--- config.mk ---
export PLATFORM = asap7
export DESIGN_NAME = vga_draw_arbiter
export DESIGN_NICKNAME = d
export VERILOG_FILES = /design/src/rtl/vga_draw_arbiter.sv
export SDC_FILE = /design/constraint.sdc
export NUM_CORES = 1
export LEC_CHECK = 0
export BUFFER_PORTS_ARGS = -buffer_cell BUFx4_ASAP7_75t_R
export CORE_MARGIN = 2
export CORE_UTILIZATION = 57
export CORNER = BC
export CTS_CLUSTER_DIAMETER = 25
export DETAILED_ROUTE_END_ITERATION = 8
export GPL_ROUTABILITY_DRIVEN = 0
export PLACE_DENSITY = 0.83
export SYNTH_ARGS = -nofsm -noshare
export SYNTH_HDL_FRONTEND = slang
export SYNTH_SLANG_ARGS = --single-unit
--- constraint.sdc ---
# times in ps, capacitances in fF
create_clock -name clk -period 580 [get_ports clk]
set_clock_uncertainty 5 [all_clocks]
set_input_delay 116 -clock clk [delete_from_list [all_inputs] [get_ports clk]]
set_output_delay 116 -clock clk [all_outputs]
set_load 1 [all_outputs]
--- src/rtl/vga_draw_arbiter.sv ---
// vga_draw_arbiter: round-robin arbiter that shares one VGA pixel-write port
// between N_REQ rectangle-fill requesters. The winning rectangle is rasterised
// one pixel per cycle in raster order and clipped to the 160x120 frame.
module vga_draw_arbiter #(
  parameter int N_REQ = 4
) (
  input  logic               clk,
  input  logic               resetn,
  input  logic [N_REQ-1:0]   req,
  input  logic [8*N_REQ-1:0] rect_x,
  input  logic [7*N_REQ-1:0] rect_y,
  input  logic [8*N_REQ-1:0] rect_w,
  input  logic [7*N_REQ-1:0] rect_h,
  input  logic [3*N_REQ-1:0] rect_colour,
  output logic [N_REQ-1:0]   grant,
  output logic               done,
  output logic               busy,
  output logic [7:0]         vga_x,
  output logic [6:0]         vga_y,
  output logic [2:0]         vga_colour,
  output logic               vga_plot
);

  localparam int PW = $clog2(N_REQ);

  localparam logic [1:0] S_IDLE  = 2'd0;
  localparam logic [1:0] S_LATCH = 2'd1;
  localparam logic [1:0] S_DRAW  = 2'd2;
  localparam logic [1:0] S_DONE  = 2'd3;

  logic [1:0]    state, state_nxt;
  logic [PW-1:0] rr_ptr, winner, pick;

  // Latched job and scan position (dx/dy = pixel currently on the port)
  logic [7:0] x0, w, dx, nx;
  logic [6:0] y0, h, dy, ny;
  logic [2:0] col;

  // Winner's live request parameters, only meaningful during LATCH
  logic [7:0] sel_x, sel_w;
  logic [6:0] sel_y, sel_h;
  logic [2:0] sel_col;

  logic       last, emit, plot_ok;
  logic [8:0] ex;
  logic [7:0] ey;
  logic [2:0] ecol;

  // Round-robin pick: first set req at or after rr_ptr, wrapping upward.
  // Scanning from the far end lets the nearest candidate overwrite the rest.
  always_comb begin
    int idx;
    pick = '0;
    idx  = 0;
    for (int k = N_REQ-1; k >= 0; k--) begin
      idx = int'(rr_ptr) + k;
      if (idx >= N_REQ) idx = idx - N_REQ;
      if (req[idx]) pick = PW'(idx);
    end
  end

  assign sel_x   = rect_x[8*int'(winner) +: 8];
  assign sel_y   = rect_y[7*int'(winner) +: 7];
  assign sel_w   = rect_w[8*int'(winner) +: 8];
  assign sel_h   = rect_h[7*int'(winner) +: 7];
  assign sel_col = rect_colour[3*int'(winner) +: 3];

  // Raster-order step: dx is the inner loop
  always_comb begin
    last = (dx == w - 8'd1) && (dy == h - 7'd1);
    if (dx == w - 8'd1) begin
      nx = 8'd0;
      ny = dy + 7'd1;
    end else begin
      nx = dx + 8'd1;
      ny = dy;
    end
  end

  // Next state and the pixel to present after this edge. The first pixel is
  // taken straight from the inputs at LATCH so it appears the cycle after.
  always_comb begin
    state_nxt = state;
    emit      = 1'b0;
    ex        = {1'b0, sel_x};
    ey        = {1'b0, sel_y};
    ecol      = sel_col;
    case (state)
      S_IDLE:  if (|req) state_nxt = S_LATCH;
      S_LATCH: begin
        if (sel_w == 8'd0 || sel_h == 7'd0) begin
          state_nxt = S_DONE;
        end else begin
          state_nxt = S_DRAW;
          emit      = 1'b1;
        end
      end
      S_DRAW: begin
        if (last) begin
          state_nxt = S_DONE;
        end else begin
          emit = 1'b1;
          ex   = {1'b0, x0} + {1'b0, nx};
          ey   = {1'b0, y0} + {1'b0, ny};
          ecol = col;
        end
      end
      default: state_nxt = S_IDLE;
    endcase
  end

  // Off-screen pixels still consume their cycle, only the strobe is masked
  assign plot_ok = emit && (ex < 9'd160) && (ey < 8'd120);

  // State, registered outputs and job bookkeeping
  always_ff @(posedge clk) begin
    if (!resetn) begin
      state      <= S_IDLE;
      rr_ptr     <= '0;
      winner     <= '0;
      grant      <= '0;
      done       <= 1'b0;
      busy       <= 1'b0;
      vga_x      <= '0;
      vga_y      <= '0;
      vga_colour <= '0;
      vga_plot   <= 1'b0;
      x0         <= '0;
      y0         <= '0;
      w          <= '0;
      h          <= '0;
      col        <= '0;
      dx         <= '0;
      dy         <= '0;
    end else begin
      state    <= state_nxt;
      busy     <= (state_nxt != S_IDLE);
      done     <= (state_nxt == S_DONE);
      vga_plot <= plot_ok;
      if (plot_ok) begin
        vga_x      <= ex[7:0];
        vga_y      <= ey[6:0];
        vga_colour <= ecol;
      end
      case (state)
        S_IDLE: begin
          if (|req) begin
            winner <= pick;
            grant  <= {{(N_REQ-1){1'b0}}, 1'b1} << pick;
          end
        end
        S_LATCH: begin
          x0  <= sel_x;
          y0  <= sel_y;
          w   <= sel_w;
          h   <= sel_h;
          col <= sel_col;
          dx  <= '0;
          dy  <= '0;
        end
        S_DRAW: begin
          if (!last) begin
            dx <= nx;
            dy <= ny;
          end
        end
        default: begin
          grant  <= '0;
          rr_ptr <= (winner == PW'(N_REQ-1)) ? '0 : winner + 1'b1;
        end
      endcase
    end
  end

endmodule

==> results of run 1 <==
==> worst register-to-register path: stages, from the launching register on <==
cell and delay, ps:
DFFHQNx1 62, XOR2x2 34, OR3x1 22, AO211x2 23
NOR2x2 30, AND2x2 41, XNOR2x2 33, OR2x2 19
FAx1 22, INVx1 15, OR4x1 25, OA21x2 15
AND3x1 15, OAI22x1 12, XNOR2x2 28, AO211x2 35
NAND2x2 40, OA211x2 34
==> layout by cell type, fill, tap and decap left out, types with 9 or more instances in the layout <==
cell type  synthesis  layout
AND2x2            73      73
OA21x2            50      50
AO21x1           103     103
AOI211x1          18      18
NAND2x1           60      60
AO211x2            9       9
INVx1             81      81
BUFx4              0     171
DFFHQNx1          79      78
XNOR2x2           37      37
NOR2x1            23      23
OAI21x1           21      21
OA211x2           62      62
OR2x2             44      44
XOR2x2            13      13
OR3x1             13      13
AOI21x1            9       9
AND3x1            31      31
==> state kept, by name, indices dropped and copies added, names as in the netlist <==
signal      flops
rr_ptr          2
vga_plot        1
busy            1
vga_colour      3
vga_y           7
done            1
dx              8
y0              7
dy              7
grant           4
col             3
winner          2
h               7
w               8
x0              8
vga_x           8
state           2
==> routing by layer <==
layer	routed length, um	GRT usage, %
M2	874	20.3
M3	1030	16.4
M4	421	7.30
M5	78	2.06
M6	0	0
M7	0	0
==> per-stage QoR <==
stage          utilization [%]  std cells  worst slack (ps)  total power (uW)  hold WS, ps
2_1_floorplan                -        880              99.9               621         32.7
3_3_place_gp              66.4       1079              74.5               688         34.1
3_5_place_dp              66.4       1079              69.5               691         34.8
4_1_cts                   67.7       1095              70.2               847         34.9
5_1_grt                   67.7       1095              50.1               873         36.9
6_report                  67.7       1095              61.4               848         34.5
==> worst paths after layout <==
path	depth (start not counted)	slack, ps	endpoint
worst max-delay path	17	61	vga_x[2]
worst min-delay path	1	35	vga_y[6]
worst max register to register	17	61	vga_x[2]
worst min register to register	1	35	vga_y[6]
==> layout make-up <==
cell class / count / area [um^2]
Fill cell: 928 / 57.5
Clock buffer: 12 / 1.71
Inverter: 82 / 3.60
Multi-Input combinational cell: 652 / 71.4
Timing Repair Buffer: 168 / 17.1
Sequential cell: 79 / 23.1
Tap cell: 98 / 2.86
Clock inverter: 4 / 0.598
==> report_power, final <==
group          internal (uW)  switching [uW]
clock network           80.9            82.3
logic                    225             182
registers                250            27.5
total                    556             292
==> kinds of logic (layout without fill, tap and decap cells) <==
kind of cell / count (synthesis) / after routing
adders and majority gates: 6 / 6
xor gates and xnor gates: 53 / 53
AOI/OAI and AO/OA: 305 / 305
and+or+nand+nor: 288 / 288
DFF: 79 / 79
buffers and inverters: 149 / 266
==> flow_summary.json, run 1 <==
{
  "netlist.top_cell.by_area": "DFFHQNx1",
  "grt_start_max_net_pins": 90,
  "layout.nets": 1131,
  "drt_iter0_drc": 256,
  "cts_resized": 0,
  "root_buffer": "BUFx4",
  "initial_core_util_pct": 58.5,
  "yosys_register_bits": 79,
  "synth_warnings": 1,
  "antenna_cells": 0,
  "cts_setup_buffers": 0,
  "min_path_type": "flip-flop to flip-flop",
  "netlist.area_leader.share_pct": 22.1,
  "max_stage_delay_ps": 62,
  "drt-vias-per-instance": 7.51,
  "synthSimpleGateAreaFrac_pct": 25.7,
  "crit_arrival_ps": 555,
  "finalSetupTns_ps": 0,
  "cp-start-kind": "flip-flop",
  "path_class": "flip-flop to flip-flop",
  "area_growth_pct": 15.6,
  "synth_common_cells": "AO21x1 (103), INVx1 (81), DFFHQNx1 (79)",
  "worst_slew_pin_slew_ps": 176,
  "cts.clk_slew.worst_paths_ps": 20,
  "detail-route-antenna-nets": 0,
  "synth-compound-area-share_pct": 33.9,
  "path_cells": "XOR2x2 > OR3x1 > AO211x2 > NOR2x2 > AND2x2 > XNOR2x2 > OR2x2 > FAx1 > INVx1 > OR4x1 > OA21x2 > AND3x1 > OAI22x1 > XNOR2x2 > AO211x2 > NAND2x2 > OA211x2",
  "finalMaxSlewViolations": 0,
  "period_share_pct": 89.4,
  "postRouteWirelength_um": 2400,
  "avgSynthCellArea_um2": 0.118,
  "power.density_nw_per_um2": 7040,
  "routed-via-count": 8227,
  "drc_errors": 0,
  "synth.most_common_cell": "AO21x1",
  "synth_flop_cell": "DFFHQNx1",
  "dpl_cell_area_um2": 118,
  "outcome": "finished, final reports clean",
  "io_pins": 163,
  "synthCells": 880,
  "postLayoutCellArea_um2": 120,
  "critPathRequiredTime_ps": 616,
  "timing.fmax_ghz": 1.93,
  "cts.sinks": 79,
  "final_hold_viol_count": 0,
  "min_from": "vga_y[6]",
  "ys_seq_area_share_pct": 22.1,
  "rsz0062_at_grt": "false",
  "slowest_stage": "DFFHQNx1",
  "synthTopCellsByArea": "DFFHQNx1 (22%), AO21x1 (8.7%), OA211x2 (6.9%)",
  "cts_made_buffers": 9,
  "setup_viol": 0,
  "fp.dieH_um": 17.5,
  "critical_path_buf_inv_count": 1,
  "final_layout_size_suffix_gt1_share_pct": 50.6,
  "critPathCaptureType": "flip-flop",
  "die_w_um": 17.5,
  "synth-xor-area-share_pct": 8.21,
  "synth_area_um2": 104,
  "firstDrtPassIters": 4,
  "dp_hpwl_um": 1930,
  "yosys.area_share.adder_pct": 0.826,
  "core_area_um2": 178,
  "cts_tree": "built",
  "leakage_uw": 0.0815,
  "grt_overflow_total": 0,
  "critPathLaunch": "dx[1]",
  "portBuffers": 162,
  "r2r_start": "dx[1]",
  "ys_async_sr_fraction_pct": 0,
  "avgRoutedWirePerCell_um": 2.19,
  "crit_family": "simple AND/OR/NAND/NOR gates",
  "synth_comb_area_leader": "compound AO/OA/AOI/OAI gates",
  "hold_buffers": 0,
  "cts_max_path_buffers": 2,
  "drv_cap": 0,
  "grt_usage_pct": 9.32,
  "ir_drop_mv": 2.43,
  "critical_path_peak_fanout": 22,
  "grt_pass1_vias": 7335,
  "rows": 49,
  "htree_levels": 3,
  "period_needed_ps": 519,
  "ys_types": 55,
  "relSlewSlack_pct": 44.9,
  "grt_pass1_wl_um": 3740,
  "die_area_um2": 307,
  "syn-num-nets": 1019,
  "insertion_delay_ps": 50
}
No activity file was read; power rests on OpenSTA's default activity.
==> run 2, diff against run 1 <==
CELL_PAD_IN_SITES_DETAIL_PLACEMENT = 1   (was unset)
CELL_PAD_IN_SITES_GLOBAL_PLACEMENT = 1   (was unset)
CORE_UTILIZATION = 44   (was 57)
PLACE_DENSITY = unset   (was 0.83)
PLACE_DENSITY_LB_ADDON = 0.1   (was unset)
==> run 2 against run 1 <==
  * Via count is 1.6% lower
  * Critical path depth fell by 3
  * Die area rose by 22%
  * Worst hold slack gained 0.17 ps
  * Critical endpoint is now vga_x[0]
==> flow_summary.json, run 2 (same netlist as run 1, synthesis figures left out) <==
{
  "power.density_nw_per_um2": 6790,
  "dp_hpwl_um": 2190,
  "die_w_um": 19.4,
  "fp.dieH_um": 19.4,
  "detail-route-antenna-nets": 0,
  "clockPowerShare_pct": 15.7,
  "period_needed_ps": 492,
  "rsz0062_at_grt": "false",
  "grt_usage_pct": 8.43,
  "cts_max_path_buffers": 2,
  "timing.fmax_ghz": 2.03,
  "crit_arrival_ps": 528,
  "cts.clk_slew.worst_paths_ps": 20,
  "holdPathStages": 1,
  "final_common_cell": "BUFx4",
  "relSlewSlack_pct": 42.6,
  "core_area_um2": 231,
  "finalMaxSlewViolations": 0,
  "internal-power_uw": 521,
  "switching_share_pct": 36.2,
  "ir_drop_mv": 2.00,
  "layout_common_cells": "BUFx4 (171), AO21x1 (103), INVx1 (81), DFFHQNx1 (78), AND2x2 (73)",
  "layout.nets": 1133,
  "leakage_uw": 0.0811,
  "final_hold_viol_count": 0,
  "setup_viol": 0,
  "seqPwrFrac_pct": 34.0,
  "initial_core_util_pct": 45.1,
  "min_path_type": "flip-flop to flip-flop",
  "htree_levels": 3,
  "root_buffer": "BUFx4",
  "grt_pass1_wl_um": 4160,
  "cts_setup_buffers": 0,
  "r2r_start": "dx[6]",
  "grt_overflow_total": 0,
  "finalSetupTns_ps": 0,
  "cts.sinks": 79,
  "final_layout_size_suffix_gt1_share_pct": 50.7,
  "grt_start_max_net_pins": 90,
  "firstDrtPassIters": 4,
  "avgRoutedWirePerCell_um": 2.45,
  "drt_iter0_drc": 209,
  "die_area_um2": 376,
  "antenna_cells": 0,
  "critical_path_peak_fanout": 25,
  "cp-start-kind": "flip-flop",
  "drc_errors": 0,
  "routed-via-count": 8098,
  "insertion_delay_ps": 49,
  "grt_pass1_vias": 7688,
  "finalNonFillerCells": 1111,
  "min_to": "vga_y[6]",
  "min_from": "vga_y[6]",
  "portBuffers": 162,
  "period_share_pct": 84.8,
  "drt-vias-per-instance": 7.29,
  "path_class": "flip-flop to flip-flop",
  "critPathCaptureType": "flip-flop",
  "drv_cap": 0,
  "p_switching_uw": 296,
  "outcome": "finished, final reports clean",
  "postRouteWirelength_um": 2720,
  "critPathRequiredTime_ps": 616,
  "cts_resized": 0,
  "worstReg2RegEnd": "vga_x[0]",
  "rr_worst_depth": 14,
  "numPlacedInstances": 1095,
  "cts_tree": "built",
  "reg2reg_slack_ps": 88,
  "cts_made_buffers": 9,
  "power_frac_comb_pct": 50.3,
  "fin_util_pct": 52.1,
  "rows": 56,
  "hold_buffers": 0,
  "io_pins": 163,
  "area_growth_pct": 15.6,
  "worst_slew_pin_slew_ps": 184
}
-- run 2: worst max-delay path, cell delays in order, from the launching register on --
cell and delay [ps]:
DFFHQNx1 63, INVx1 24, OR3x1 25, AO21x2 24, NAND2x1 13, BUFx3 29
AO31x2 53, BUFx3 43, AND2x2 21, AO31x2 17, OR3x2 13, OA21x2 17
NOR3x1 45, NAND2x2 51, OA211x2 30
-- run 2: area by class of cell --
| class | count | area, um^2 |
|---|---|---|
| Fill cell | 1647 | 111 |
| Multi-Input combinational cell | 652 | 71.4 |
| Sequential cell | 79 | 23.1 |
| Timing Repair Buffer | 170 | 17.3 |
| Inverter | 82 | 3.60 |
| Tap cell | 112 | 3.27 |
| Clock buffer | 10 | 0.991 |
| Clock inverter | 6 | 0.758 |
-- run 2: how the worst max path moves through the flow --
stage	endpoint	startpoint	slack, ps	depth (start not counted)
after global routing	vga_x[0]	dx[6]	73	14
after CTS	vga_x[4]	dx[6]	92	14
after global placement	vga_colour[1]	dx[5]	96	14
after detailed placement	vga_y[0]	dx[6]	89	14
final	vga_x[0]	dx[6]	88	14
after floorplan	vga_x[6]	dx[5]	100	20
-- run 2: routing by layer --
metal | global-route usage, % | wire (um) | up-vias
M7 | 0 | 0 | -
M5 | 2.02 | 79 | 0
M4 | 6.71 | 417 | 77
M3 | 14.7 | 1140 | 382
M2 | 18.2 | 1080 | 4357
M1 | - | - | 3282
M6 | 0 | 0 | 0
-- run 2: power by group through the flow --
stage	registers, uW	clock network [uW]	logic (uW)
final	278	129	411
after floorplan	276	0	345
after global routing	280	135	430
after CTS	278	130	413
after global placement	286	0	409
after detailed placement	286	0	412
-- run 2: metrics by stage --
stage / power [uW] / hold WS [ps] / area, um^2 / setup WS, ps
CTS: 820 / 34.9 / 120 / 92.3
global placement: 695 / 34.4 / 119 / 95.9
floorplan: 621 / 32.7 / 104 / 99.9
finish: 817 / 34.7 / 120 / 87.9
detailed placement: 698 / 34.8 / 119 / 89.4
global route: 845 / 36.5 / 120 / 72.7
==> run 3, diff against run 2 <==
ABC_AREA = 1   (was unset)
clock period = 510 ps   (was 580 ps; I/O delays follow)
==> run 3 against run 2 <==
  * Flip-flop and latch count did not move
  * Clock power rose by 41%
  * Core utilization rose by 1.1 points
  * Combinational power rose by 30%
  * Design area rose by 3.3%
  * Synthesized cell count rose by 4.2%
  * Sequential power rose by 11%
  * Routed wire length fell by 2.7%
  * Worst setup slack got worse by 56 ps
  * Synthesized area rose by 1.5%
  * Power rose by 25%
  * Critical path type unchanged
  * Largest cell class unchanged
  * Largest power group unchanged
==> flow_summary.json, run 3 <==
{
  "outcome": "finished, final reports clean",
  "antenna_cells": 0,
  "drt-vias-per-instance": 6.96,
  "portBuffers": 162,
  "routed-via-count": 8116,
  "period_share_pct": 93.8,
  "cts_made_buffers": 9,
  "grt_start_max_net_pins": 74,
  "cts_tree": "built",
  "avgSynthCellArea_um2": 0.115,
  "cts_max_path_buffers": 2,
  "avgRoutedWirePerCell_um": 2.27,
  "die_w_um": 19.5,
  "fp.dieH_um": 19.5,
  "grt_pass1_vias": 7756,
  "layout.nets": 1188,
  "path_class": "flip-flop to flip-flop",
  "synth.most_common_cell": "NAND2x1",
  "synthTopCellsByArea": "DFFHQNx1 (22%), AOI21x1 (12%), NAND2x1 (11%)",
  "finalSetupTns_ps": 0,
  "ys_seq_area_share_pct": 21.8,
  "io_pins": 163,
  "synthCells": 917,
  "cts.sinks": 79,
  "critical_path_peak_fanout": 18,
  "place_ws_ps": 31.6,
  "min_from": "vga_x[4]",
  "synth_flop_cell": "DFFHQNx1",
  "area_growth_pct": 17.6,
  "htree_levels": 3,
  "synth_area_um2": 106,
  "rsz0062_at_grt": "false",
  "hold_buffers": 0,
  "numPlacedInstances": 1150,
  "critPathRequiredTime_ps": 542,
  "netlist.top_cell.by_area": "DFFHQNx1",
  "worst_slew_pin_slew_ps": 210,
  "die_area_um2": 380,
  "drc_errors": 0,
  "r2r_start": "w[0]",
  "syn-num-nets": 1056,
  "final_hold_viol_count": 0,
  "synth_warnings": 1,
  "drv_cap": 0,
  "initial_core_util_pct": 45.2,
  "grt_pass1_wl_um": 4100,
  "reg2reg_slack_ps": 32,
  "relSlewSlack_pct": 34.4,
  "setup_viol": 0,
  "final_common_cell": "BUFx4",
  "crit_arrival_ps": 510,
  "cts.clk_slew.worst_paths_ps": 22,
  "finalNonFillerCells": 1166,
  "drt_iter0_drc": 169,
  "finalMaxSlewViolations": 0,
  "core_area_um2": 234,
  "layout_common_cells": "BUFx4 (171), NAND2x1 (129), INVx1 (117), AOI21x1 (107), DFFHQNx1 (78)",
  "timing.fmax_ghz": 2.09,
  "rr_worst_depth": 20,
  "cts_setup_buffers": 0,
  "postLayoutCellArea_um2": 124,
  "holdPathStages": 3,
  "firstDrtPassIters": 3,
  "final_layout_size_suffix_gt1_share_pct": 31.7,
  "grt_overflow_total": 0,
  "insertion_delay_ps": 50,
  "power.density_nw_per_um2": 8240,
  "leakage_uw": 0.0792,
  "ir_drop_mv": 2.78,
  "min_to": "vga_x[4]",
  "rows": 56,
  "root_buffer": "BUFx4",
  "period_needed_ps": 478,
  "grt_usage_pct": 8.30,
  "dp_hpwl_um": 2190,
  "layout_setup_ws_ps": 31.8,
  "yosys_register_bits": 79,
  "critPathCaptureType": "flip-flop",
  "postRouteWirelength_um": 2640,
  "ys_async_sr_fraction_pct": 0,
  "cts_resized": 0,
  "netlist.area_leader.share_pct": 21.8,
  "cp-start-kind": "flip-flop",
  "critPathLaunch": "w[0]",
  "detail-route-antenna-nets": 0,
  "ys_types": 41,
  "synth_common_cells": "NAND2x1 (129), INVx1 (119), AOI21x1 (107)",
  "dpl_cell_area_um2": 122,
  "fin_util_pct": 53.2,
  "min_path_type": "flip-flop to flip-flop",
  "worstReg2RegEnd": "vga_y[3]"
}
## run 3: worst max-delay path by stage
stage	cells past startpoint	slack, ps	end
after floorplan	20	78	vga_plot
after global placement	19	38	vga_plot
after detailed placement	19	32	vga_plot
after CTS	20	34	vga_y[3]
after global routing	20	10	vga_y[3]
final	20	32	vga_y[3]
## run 3: cell families after synthesis
group	count (synthesis)	synth area share, %
AO/OA/AOI/OAI	318	33.0
XOR/XNOR	41	6.28
adder cells (fa/ha/maj)	2	0.317
buffers and inverters	177	9.66
flip-flops	79	21.8
AND/OR/NAND/NOR	300	28.9
## run 3: area by class of cell
cell class                      instances  area [um^2]
Clock inverter                          5        0.773
Sequential cell                        79         23.1
Fill cell                            1741          109
Tap cell                              112         3.27
Inverter                              123         5.48
Clock buffer                           11         1.47
Multi-Input combinational cell        661         72.4
Timing Repair Buffer                  175         17.8
## run 3: where the power goes
part	leakage, uW	switching, uW	total [uW]	internal, uW
Sequential	0.0129	27.0	308	281
Combinational	0.0646	305	535	229
Clock	0.00169	100	182	82.0
## run 3: per-stage QoR
stage          power [uW]  hold slack [ps]
2_1_floorplan         754             39.1
3_3_place_gp          851             38.5
3_5_place_dp          854             38.9
4_1_cts              1030             39.7
5_1_grt              1060             41.5
6_report             1020             39.2
## run 3: worst max-delay path, cell delays in order, from the launching register on
cell	delay [ps]
DFFHQNx1	61
NAND2x2	35
NOR2x2	19
AOI21x1	15
INVx1	10
AOI21x1	13
OAI21x1	19
NOR2x2	23
NAND2x2	22
NAND2x1	15
OAI21x1	20
FAx1	30
INVx1	13
NOR3x1	12
OAI21x1	13
XNOR2x1	18
AOI21x1	13
NOR2x1	20
NAND3x2	52
NAND3x1	14
AOI21x1	12
## run 3: layer usage
| layer | track usage [%] | share of wire [%] | up-vias | wire [um] |
|---|---|---|---|---|
| M6 | 0 | 0 | 0 | 0 |
| M5 | 2.28 | 3.3 | 0 | 86 |
| M4 | 6.06 | 15 | 74 | 387 |
| M1 | - | - | 3298 | - |
| M7 | 0 | 0 | - | 0 |
| M2 | 18.1 | 40 | 4357 | 1040 |
| M3 | 14.5 | 43 | 387 | 1130 |
